[config.mk]
export PLATFORM = ihp-sg13g2
export DESIGN_NAME = wbc_irq_sched
export DESIGN_NICKNAME = d
export VERILOG_FILES = /design/src/rtl/wbc_irq_pkg.sv /design/src/rtl/wbc_irq_pick.sv /design/src/rtl/wbc_irq_sched.sv
export SDC_FILE = /design/constraint.sdc
export NUM_CORES = 1
export LEC_CHECK = 0
export BUFFER_PORTS_ARGS = -buffer_cell sg13g2_buf_2
export CAP_MARGIN = 20
export CORE_UTILIZATION = 40
export CTS_CLUSTER_DIAMETER = 150
export CTS_CLUSTER_SIZE = 7
export DETAILED_ROUTE_END_ITERATION = 8
export GPL_ROUTABILITY_DRIVEN = 0
export PLACE_DENSITY = 0.61
export SYNTH_ARGS = -nofsm -noshare
export SYNTH_HDL_FRONTEND = slang
export SYNTH_SLANG_ARGS = --single-unit
export TNS_END_PERCENT = 1
[constraint.sdc]
create_clock -name wb_clk_i -period 1.1 [get_ports wb_clk_i]
set_input_delay 0.055 -clock wb_clk_i [delete_from_list [all_inputs] [get_ports wb_clk_i]]
set_output_delay 0.055 -clock wb_clk_i [all_outputs]
set_load 0.02 [all_outputs]
[src/rtl/wbc_irq_pkg.sv]
`default_nettype none
// ============================================================================
//  Module      : wbc_irq_pkg
//  Description : Shared definitions for the interrupt scheduler: scheduler
//                state encoding, priority-level width and timeout counter
//                width.
//  Revision    : 1.0 - initial release
// ============================================================================
package wbc_irq_pkg;

    // Width of one priority level (cpu_pri and each LVL field)
    localparam int c_lvl_w = 3;

    // Width of the grant timeout counter and of the TMO parameter
    localparam int c_tmo_w = 8;

    // Scheduler states
    typedef enum logic [1:0] {
        ST_IDLE  = 2'd0,
        ST_GRANT = 2'd1,
        ST_DONE  = 2'd2
    } state_t;

endpackage : wbc_irq_pkg
`default_nettype wire

[src/rtl/wbc_irq_pick.sv]
`default_nettype none
// ============================================================================
//  Module      : wbc_irq_pick
//  Description : Combinational winner selection. A source is eligible when
//                it is pending and its level is strictly above the CPU
//                priority. The highest eligible level wins; among equal
//                levels the first one found scanning upward from the
//                round-robin pointer (wrapping N-1 -> 0) wins.
//  Ports       : i_pend    - pending latch state, one bit per source
//                i_cpu_pri - current CPU priority level
//                i_rr_ptr  - round-robin start index
//                o_idx     - winning source index (0 when none)
//                o_vld     - at least one source is eligible
//  Revision    : 1.0 - initial release
// ============================================================================
module wbc_irq_pick
    import wbc_irq_pkg::*;
#(
    parameter int                   N   = 4,
    parameter logic [N*c_lvl_w-1:0] LVL = {N{3'o4}}
) (
    input  logic [N-1:0]                             i_pend,
    input  logic [c_lvl_w-1:0]                       i_cpu_pri,
    input  logic [((N > 1) ? $clog2(N) : 1)-1:0]     i_rr_ptr,
    output logic [((N > 1) ? $clog2(N) : 1)-1:0]     o_idx,
    output logic                                     o_vld
);

    localparam int c_idx_w = (N > 1) ? $clog2(N) : 1;

    int                 w_sum;
    logic [c_lvl_w-1:0] w_cur_lvl;
    logic [c_lvl_w-1:0] w_best_lvl;

    always_comb begin
        o_vld      = 1'b0;
        o_idx      = '0;
        w_best_lvl = '0;
        w_sum      = 0;
        w_cur_lvl  = '0;
        for (int j = 0; j < N; j++) begin
            // rr_ptr < N and j < N, so one conditional subtract is a full modulo
            w_sum = int'(i_rr_ptr) + j;
            if (w_sum >= N) begin
                w_sum = w_sum - N;
            end
            w_cur_lvl = LVL[w_sum*c_lvl_w +: c_lvl_w];
            // Strict '>' on the best level keeps the earliest hit in scan
            // order, which is exactly the round-robin tie break.
            if (i_pend[w_sum] && (w_cur_lvl > i_cpu_pri) &&
                (!o_vld || (w_cur_lvl > w_best_lvl))) begin
                o_vld      = 1'b1;
                o_idx      = c_idx_w'(w_sum);
                w_best_lvl = w_cur_lvl;
            end
        end
    end

endmodule : wbc_irq_pick
`default_nettype wire

[src/rtl/wbc_irq_sched.sv]
`default_nettype none
// ============================================================================
//  Module      : wbc_irq_sched
//  Description : Interrupt scheduler in front of a vectored interrupt
//                controller. Rising edges on src_req latch pending bits;
//                the highest-level eligible source is presented one-hot on
//                vic_ireq, and after the controller acknowledges it the
//                source receives a one-clock src_ack pulse.
//  Ports       : wb_clk_i  - system clock
//                wb_rst_i  - asynchronous active-high reset
//                src_req   - source request lines (rising-edge triggered)
//                cpu_pri   - current CPU priority level
//                vic_stb   - controller vector strobe (freezes the grant)
//                vic_iack  - acknowledgement pulses from the controller
//                vic_ireq  - one-hot request to the controller
//                src_ack   - one-clock service pulse per source
//                pend_o    - pending latch state
//                tmo_o     - sticky grant-timeout flag
//  Options     : WBC_IRQ_SCHED_TMO_EN - when defined, a grant that is not
//                acknowledged within TMO clocks is abandoned, its pending bit
//                cleared and tmo_o set. When undefined, a grant waits
//                indefinitely and tmo_o is tied low.
//  Revision    : 1.0 - initial release
// ============================================================================
module wbc_irq_sched
    import wbc_irq_pkg::*;
#(
    parameter int                   N   = 4,
    parameter logic [N*c_lvl_w-1:0] LVL = {N{3'o4}},
    parameter logic [c_tmo_w-1:0]   TMO = 8'd255
) (
    input  logic               wb_clk_i,
    input  logic               wb_rst_i,
    input  logic [N-1:0]       src_req,
    input  logic [c_lvl_w-1:0] cpu_pri,
    input  logic               vic_stb,
    input  logic [N-1:0]       vic_iack,
    output logic [N-1:0]       vic_ireq,
    output logic [N-1:0]       src_ack,
    output logic [N-1:0]       pend_o,
    output logic               tmo_o
);

    localparam int c_idx_w = (N > 1) ? $clog2(N) : 1;

    state_t             r_state;
    logic [N-1:0]       r_req_d;
    logic [N-1:0]       r_pend;
    logic [N-1:0]       r_vic_ireq;
    logic [N-1:0]       r_src_ack;
    logic [c_idx_w-1:0] r_winner;
    logic [c_idx_w-1:0] r_rr_ptr;

    logic [N-1:0]       w_rise;
    logic [N-1:0]       w_win_mask;
    logic [N-1:0]       w_tmo_clr;
    logic [c_idx_w-1:0] w_pick_idx;
    logic [c_idx_w-1:0] w_next_ptr;
    logic               w_pick_vld;
    logic               w_win_elig;
    logic               w_higher;
    logic               w_win_iack;
    logic               w_tmo_hit;
    logic [c_lvl_w-1:0] w_lvl [N];

    generate
        for (genvar gi = 0; gi < N; gi++) begin : g_lvl
            assign w_lvl[gi] = LVL[gi*c_lvl_w +: c_lvl_w];
        end
    endgenerate

    wbc_irq_pick #(
        .N   (N),
        .LVL (LVL)
    ) u_pick (
        .i_pend    (r_pend),
        .i_cpu_pri (cpu_pri),
        .i_rr_ptr  (r_rr_ptr),
        .o_idx     (w_pick_idx),
        .o_vld     (w_pick_vld)
    );

    assign w_rise     = src_req & ~r_req_d;
    assign w_win_mask = {{(N-1){1'b0}}, 1'b1} << r_winner;
    assign w_win_iack = vic_iack[r_winner];
    assign w_win_elig = r_pend[r_winner] && (w_lvl[r_winner] > cpu_pri);
    // Any eligible source at a strictly higher level than the current winner
    assign w_higher   = w_pick_vld && (w_lvl[w_pick_idx] > w_lvl[r_winner]);
    assign w_next_ptr = (r_winner == c_idx_w'(N-1)) ? '0 : r_winner + 1'b1;
    assign w_tmo_clr  = w_tmo_hit ? w_win_mask : '0;

`ifdef WBC_IRQ_SCHED_TMO_EN
    logic [c_tmo_w-1:0] r_tmo_cnt;
    logic               r_tmo;

    // Counter holds the number of GRANT clocks already spent; the TMO-th
    // GRANT clock without an acknowledge abandons the grant.
    assign w_tmo_hit = (r_state == ST_GRANT) && !w_win_iack &&
                       (r_tmo_cnt == TMO - 1'b1);

    always_ff @(posedge wb_clk_i or posedge wb_rst_i) begin
        if (wb_rst_i) begin
            r_tmo_cnt <= '0;
            r_tmo     <= 1'b0;
        end else begin
            if (r_state == ST_GRANT) begin
                r_tmo_cnt <= r_tmo_cnt + 1'b1;
            end else begin
                r_tmo_cnt <= '0;
            end
            if (w_tmo_hit) begin
                r_tmo <= 1'b1;
            end
        end
    end

    assign tmo_o = r_tmo;
`else
    assign w_tmo_hit = 1'b0;
    assign tmo_o     = 1'b0;
`endif

    // Edge history and pending latches. A fresh rising edge overrides a
    // same-clock clear from an acknowledge or a timeout.
    always_ff @(posedge wb_clk_i or posedge wb_rst_i) begin
        if (wb_rst_i) begin
            r_req_d <= '0;
            r_pend  <= '0;
        end else begin
            r_req_d <= src_req;
            r_pend  <= (r_pend & ~vic_iack & ~w_tmo_clr) | w_rise;
        end
    end

    // Scheduler FSM with registered request and acknowledge outputs.
    // vic_ireq rises on the first clock spent in GRANT, two clocks after
    // the pending bit that caused the grant.
    always_ff @(posedge wb_clk_i or posedge wb_rst_i) begin
        if (wb_rst_i) begin
            r_state    <= ST_IDLE;
            r_winner   <= '0;
            r_rr_ptr   <= '0;
            r_vic_ireq <= '0;
            r_src_ack  <= '0;
        end else begin
            r_src_ack <= '0;
            case (r_state)
                ST_IDLE: begin
                    r_vic_ireq <= '0;
                    if (w_pick_vld) begin
                        r_winner <= w_pick_idx;
                        r_state  <= ST_GRANT;
                    end
                end
                ST_GRANT: begin
                    if (w_win_iack) begin
                        r_vic_ireq <= '0;
                        r_src_ack  <= w_win_mask;
                        r_state    <= ST_DONE;
                    end else if (w_tmo_hit) begin
                        r_vic_ireq <= '0;
                        r_rr_ptr   <= w_next_ptr;
                        r_state    <= ST_IDLE;
                    end else if (!vic_stb && (!w_win_elig || w_higher)) begin
                        // Withdraw; pend is untouched so IDLE re-arbitrates
                        r_vic_ireq <= '0;
                        r_state    <= ST_IDLE;
                    end else begin
                        r_vic_ireq <= w_win_mask;
                    end
                end
                ST_DONE: begin
                    r_vic_ireq <= '0;
                    r_rr_ptr   <= w_next_ptr;
                    r_state    <= ST_IDLE;
                end
                default: begin
                    r_vic_ireq <= '0;
                    r_state    <= ST_IDLE;
                end
            endcase
        end
    end

    assign vic_ireq = r_vic_ireq;
    assign src_ack  = r_src_ack;
    assign pend_o   = r_pend;

endmodule : wbc_irq_sched
`default_nettype wire

==> results of run 1 <==
-- flip-flops by register name, indices dropped and copies added (netlist names) --
| signal | cells |
|---|---|
| pend_o | 4 |
| r_req_d | 4 |
| src_ack | 4 |
| vic_ireq | 4 |
| r_rr_ptr | 2 |
| r_state | 2 |
| r_winner | 2 |
-- what timing repair did --
action                     4_1_cts  5_1_grt
pin swaps                        0        1
hold endpoints to repair         4        0
resized for setup                2        2
setup endpoints to repair        1        4
hold buffers                     4        0
setup buffers                    0        2
-- metal layers --
layer / up-vias / wire, um
Metal1: 471 / -
Metal2: 375 / 1860
Metal3: 6 / 1450
Metal4: 0 / 41
Metal5: - / 0
-- cell usage in the layout, fill, tap and decap left out --
cell	synthesis	routed
dfrbpq_2	0	2
a21oi_1	5	5
or3_1	1	1
dfrbpq_1	22	20
nor3_1	3	3
mux4_1	4	4
tielo	1	1
a21o_1	2	2
inv_1	10	12
o21ai_1	9	9
buf_1	1	13
and4_2	1	1
nor2b_2	0	1
buf_4	1	6
nor2_1	8	8
mux2_1	1	1
nor2b_1	5	4
buf_2	0	25
nor4_2	1	1
a221oi_1	1	1
nand2_1	12	12
nand3_1	2	2
dlygate4sd3_1	0	4
or2_2	2	2
nor4_1	1	1
nand2b_1	6	6
a22oi_1	1	1
nand3b_1	3	3
a21oi_2	1	1
-- area by class of cell --
| class | instances | area (sq um) | share of cell area |
|---|---|---|---|
| multi-input combinational | 69 | 778 | 0.324 |
| tie | 1 | 7.26 | 0.00302 |
| clock inverter | 2 | 10.9 | 0.00452 |
| sequential | 22 | 1080 | 0.449 |
| clock buffer | 5 | 72.6 | 0.0302 |
| timing repair buffer | 43 | 401 | 0.167 |
| inverter | 10 | 54.4 | 0.0226 |
-- stage by stage --
step	instances	utilization	instance area, sq um	power [mW]	setup slack, ps
6_report	152	0.505	2410	2.57	57.4
5_1_grt	152	0.505	2410	2.71	-20.6
4_1_cts	150	0.499	2380	2.56	28.6
3_5_place_dp	139	0.467	2230	2.20	10.9
3_3_place_gp	139	0.467	2230	2.18	20.7
2_1_floorplan	106	-	2000	2.08	53.1
-- kinds of logic after synthesis --
logic type / Yosys count
and+or+nand+nor: 45
DFF: 22
AOI/OAI and AO/OA: 19
buffers and inverters: 14
muxes: 5
other: 1
-- worst paths after layout --
kind                                    startpoint                 endpoint  slack, ps  depth (start not counted)
setup / recovery           r_rr_ptr[1]$_DFFE_PP0P_  r_winner[0]$_DFFE_PP0P_         60                          6
min in group asynchronous                 wb_rst_i     r_req_d[1]$_DFF_PP0_        220                          2
hold reg to reg               r_req_d[2]$_DFF_PP0_      pend_o[2]$_DFF_PP0_        300                          2
max in group asynchronous                 wb_rst_i  r_winner[0]$_DFFE_PP0P_        580                          3
hold / removal                         vic_iack[2]      pend_o[2]$_DFF_PP0_         10                          2
setup reg to reg           r_rr_ptr[1]$_DFFE_PP0P_  r_winner[0]$_DFFE_PP0P_         60                          6
-- where the power goes --
group | internal [mW] | switching (mW)
logic | 0.427 | 0.356
registers | 1.32 | 0.125
clock network | 0.173 | 0.170
==> metrics, run 1 <==
skew final=5.68 ps; syn_nets=120; area leader, netlist=dfrbpq_1; clock period minus worst slack=approximately 1000 ps; CP cell instances=buf_2, nand2b_1, o21ai_1, a21oi_1, or2_2, a221oi_1; Worst Path Required=1150 ps; Final nets=166; Critical Path AT=1090 ps; Syn-to-layout area delta=20.0%; synth warn=1; Synth top cells by count=dfrbpq_1, nand2_1, inv_1, o21ai_1, nor2_1; CP endpoint kind=flop; post-synthesis xor/xnor area fraction=0; Synth top area share=0.538; Metal2 GRT Util=0.120; initial antenna violation count=0; Critical-path top delay cell=dfrbpq_2; vias in the first global route=955; Synth Flop Type=dfrbpq_1; Seq cells post-synth=22; run status=finished clean; GRT Metal4 Usage=0; CP Max Fanout=8; max-fanout violation count=0; CTS clk-pin slew, worst paths=about 50 ps; RSZ-0062 raised after global routing=true; cell count after synthesis=106; die height=between 100 and 150 um; WL/cell=22.1 um; DRC=0; Fin Hold WS=11.7 ps; # fillers=287; TritonCTS clock tree=built; share of cells above drive strength 1=0.257; first-pass GRT wire length=5810 um; total clock buffers created by CTS=5; Final HPWL DP=about 2600 um; Tot GR Track Use=0.0478; largest family of logic cells by synthesized area=simple AND/OR/NAND/NOR gates; Routed Antenna Nets=0; cell type group with the largest total delay on the critical path=compound AO/OA/AOI/OAI gates; final WL=3360 um; Port Buffer Count=23; clock latency on the worst-skew pair=190 ps; clock root buffer=buf_4; GR Overflow Total=0; Peak Freq=0.959 GHz; multiplexer area fraction after synthesis=0.0851; GRT busiest layer=Metal2; slew margin rel.=0.912; Worst setup SP type=flop; Setup violations, final=0; CP bufs+invs=1; HP Class=in2reg; sequential fraction of the synthesis area=0.538; DRT iter0 DRCs=38; post-synth cell types=27; Rows=18; syn avg cell area=18.9 sq um; simple-gate share of the synthesized area=0.205; most common cell in the netlist=dfrbpq_1; Tap Count=0; num ports=27; Final Hold Fails=0; PD cells=about 1100 nW/um^2; Die X=106 um; Tcrit/Tclk final=0.948; via count=852; complex-gate fraction of the synthesized area=0.0959; core footprint=4770 sq um; Leak Pwr=159 nW; WS Path Type=reg2reg; drt pass-1 iters=4; initial core utilization=0.420; Max Slew Vio Count=0; CTS Buffer Depth=2; Metal3 usage=0.0765; maxcap violations=0; Crit path largest cell delay=230 ps; Worst-Margin Slew=approximately 220 ps; Synth Cell Area=between 2000 and 2500 sq um; Clock Sinks=22; maximum vdd drop=about 0.0087 V; TNS Setup=0 ps; Via density=roughly 5.6; n_diodes=0; die area=roughly 11000 sq um; H-tree Lvls=2; top cells by area, synth=dfrbpq_1, mux4_1, nand2_1; largest net degree at the start of global routing=9
No activity file was read; power rests on OpenSTA's default activity.
==> run 2, diff against run 1 <==
PLACE_DENSITY = 0.72   (was 0.61)
==> metrics, run 2 (same netlist as run 1, synthesis figures left out) <==
core footprint=4770 sq um (unchanged); CP endpoint kind=flop; PD cells=1060 nW/um^2 (-0.35%); Crit. Startpoint=pend_o[0]$_DFF_PP0_; Rows=18 (unchanged); Worst setup SP type=flop; PnR worst setup slack=69.4 ps (+12.0 ps); Final HPWL DP=2780 um (+5.2%); CTS Buffer Depth=2 (unchanged); Fin Hold WS=16.6 ps (+4.87 ps); max-fanout violation count=0 (unchanged); vias in the first global route=910 (-4.7%); CP Max Fanout=6 (-2); total clock buffers created by CTS=5 (unchanged); CTS clk-pin slew, worst paths=40 ps (about the same); worst hold stages=2 (unchanged); Setup violations, final=0 (unchanged); clock root buffer=buf_4; Util after Layout=0.502 (-0.00266); GR Overflow Total=0 (unchanged); Crit path largest cell delay=250 ps (+20 ps); via count=861 (+1.1%); DRC=0 (unchanged); first-pass GRT wire length=5650 um (-2.7%); Layout Cells excl Fill=150 (-1.3%); Final nets=164 (-1.2%); skew final=4.17 ps (-1.50 ps); Critical-path top delay cell=dfrbpq_1; n_diodes=0 (unchanged); die height=106 um (unchanged); HP Class=in2reg; final WL=3470 um (+3.3%); maximum vdd drop=0.00709 V (-19%); Tap Count=0 (unchanged); clock latency on the worst-skew pair=190 ps (about the same); TNS Setup=0 ps (unchanged); commonest non-fill, non-tap cell in the layout=buf_2; Post-Place Cells=137 (-1.4%); drt pass-1 iters=4 (unchanged); CP cell instances=mux4_1, a21o_1, nand3b_1, buf_1, nor2_1; die area=11200 sq um (unchanged); WS Path Type=reg2reg; largest net degree at the start of global routing=9 (unchanged); Via density=5.74 (+2.4%); Tot GR Track Use=0.0473 (-0.000475); WL Metal4=42 um (+2.4%); Critical Path AT=1100 ps (about the same); maxcap violations=0 (unchanged); share of cells above drive strength 1=0.273 (+0.0168); worst hold endpoint=pend_o[1]$_DFF_PP0_; Peak Freq=0.970 GHz (+1.2%); Syn-to-layout area delta=19.4%; WL Metal3=1610 um (+11%); num ports=27 (unchanged); slew margin rel.=0.919 (+0.00678); R2R depth=5 (-1); Tcrit/Tclk final=0.937 (-0.0109); WL/cell=23.1 um (+4.7%); worst reg2reg path startpoint=pend_o[0]$_DFF_PP0_; DRT iter0 DRCs=39 (+2.6%); hold_sp=vic_iack[1]; Max Slew Vio Count=0 (unchanged); clock period minus worst slack=1030 ps (-12.0 ps); initial antenna violation count=0 (unchanged); Metal2 WL=1820 um (-2.5%); most frequent cells in the layout=buf_2, dfrbpq_1, nand2_1, inv_1, buf_1; run status=finished clean; Final Hold Fails=0 (unchanged); Worst Path Required=1160 ps (about the same); H-tree Lvls=2 (unchanged); Worst-Margin Slew=204 ps (-17.0 ps); Port Buffer Count=23 (unchanged); TritonCTS clock tree=built; Leak Pwr=161 nW (+1.4%); initial core utilization=0.420 (unchanged); RSZ-0062 raised after global routing=true; worst r2r dst=vic_ireq[3]$_DFF_PP0_; Die X=106 um (unchanged); pre-CTS setup slack=23.0 ps (+12.2 ps); Routed Antenna Nets=0 (unchanged); Worst R2R Setup Slack=70 ps (about the same); Clock Sinks=22 (unchanged)
run 2: critical path, delay by kind of cell, from the launching register on:
family | cells | cell delay (ps)
flops | 1 | 250
compound gates | 1 | 100
simple gates | 2 | 240
mux | 1 | 190
buf+inv | 1 | 120
run 2: final cells by class:
cell class | count | area [sq um]
clock inverter | 2 | 10.9
fill | 277 | 2380
sequential | 22 | 1090
timing repair buffer | 41 | 379
multi-input combinational | 69 | 782
inverter | 10 | 54.4
clock buffer | 5 | 72.6
tie | 1 | 7.26
run 2: through the flow:
step / instance area, sq um / total power, mW
6_report: 2390 / 2.54
5_1_grt: 2390 / 2.68
4_1_cts: 2360 / 2.53
3_5_place_dp: 2210 / 2.18
3_3_place_gp: 2210 / 2.15
2_1_floorplan: 2000 / 2.08
run 2: metal layers:
metal | share of wire | up-vias | track usage
Metal3 | 0.46 | 13 | 0.0772
Metal1 | - | 471 | -
Metal2 | 0.52 | 377 | 0.117
Metal5 | 0 | - | 0
Metal4 | 0.012 | 0 | 0
run 2: timing repair:
item / CTS / global route
resized for setup: 0 / 8
endpoints found under the hold margin: 4 / 0
endpoints found under the setup margin: 0 / 3
hold buffers: 4 / 0
setup buffers: 0 / 2
run 2: power by group:
| part | internal [mW] | switching [mW] |
|---|---|---|
| sequential | 1.32 | 0.116 |
| clock | 0.173 | 0.171 |
| combinational | 0.401 | 0.365 |
| total | 1.89 | 0.652 |
run 2: worst max-delay path by stage:
stage / end / slack (ps)
floorplan: r_winner[0]$_DFFE_PP0P_ / 50
finish: vic_ireq[3]$_DFF_PP0_ / 70
detailed placement: r_winner[0]$_DFFE_PP0P_ / 20
CTS: r_winner[0]$_DFFE_PP0P_ / 7
global route: vic_ireq[3]$_DFF_PP0_ / -20
global placement: r_winner[0]$_DFFE_PP0P_ / 50
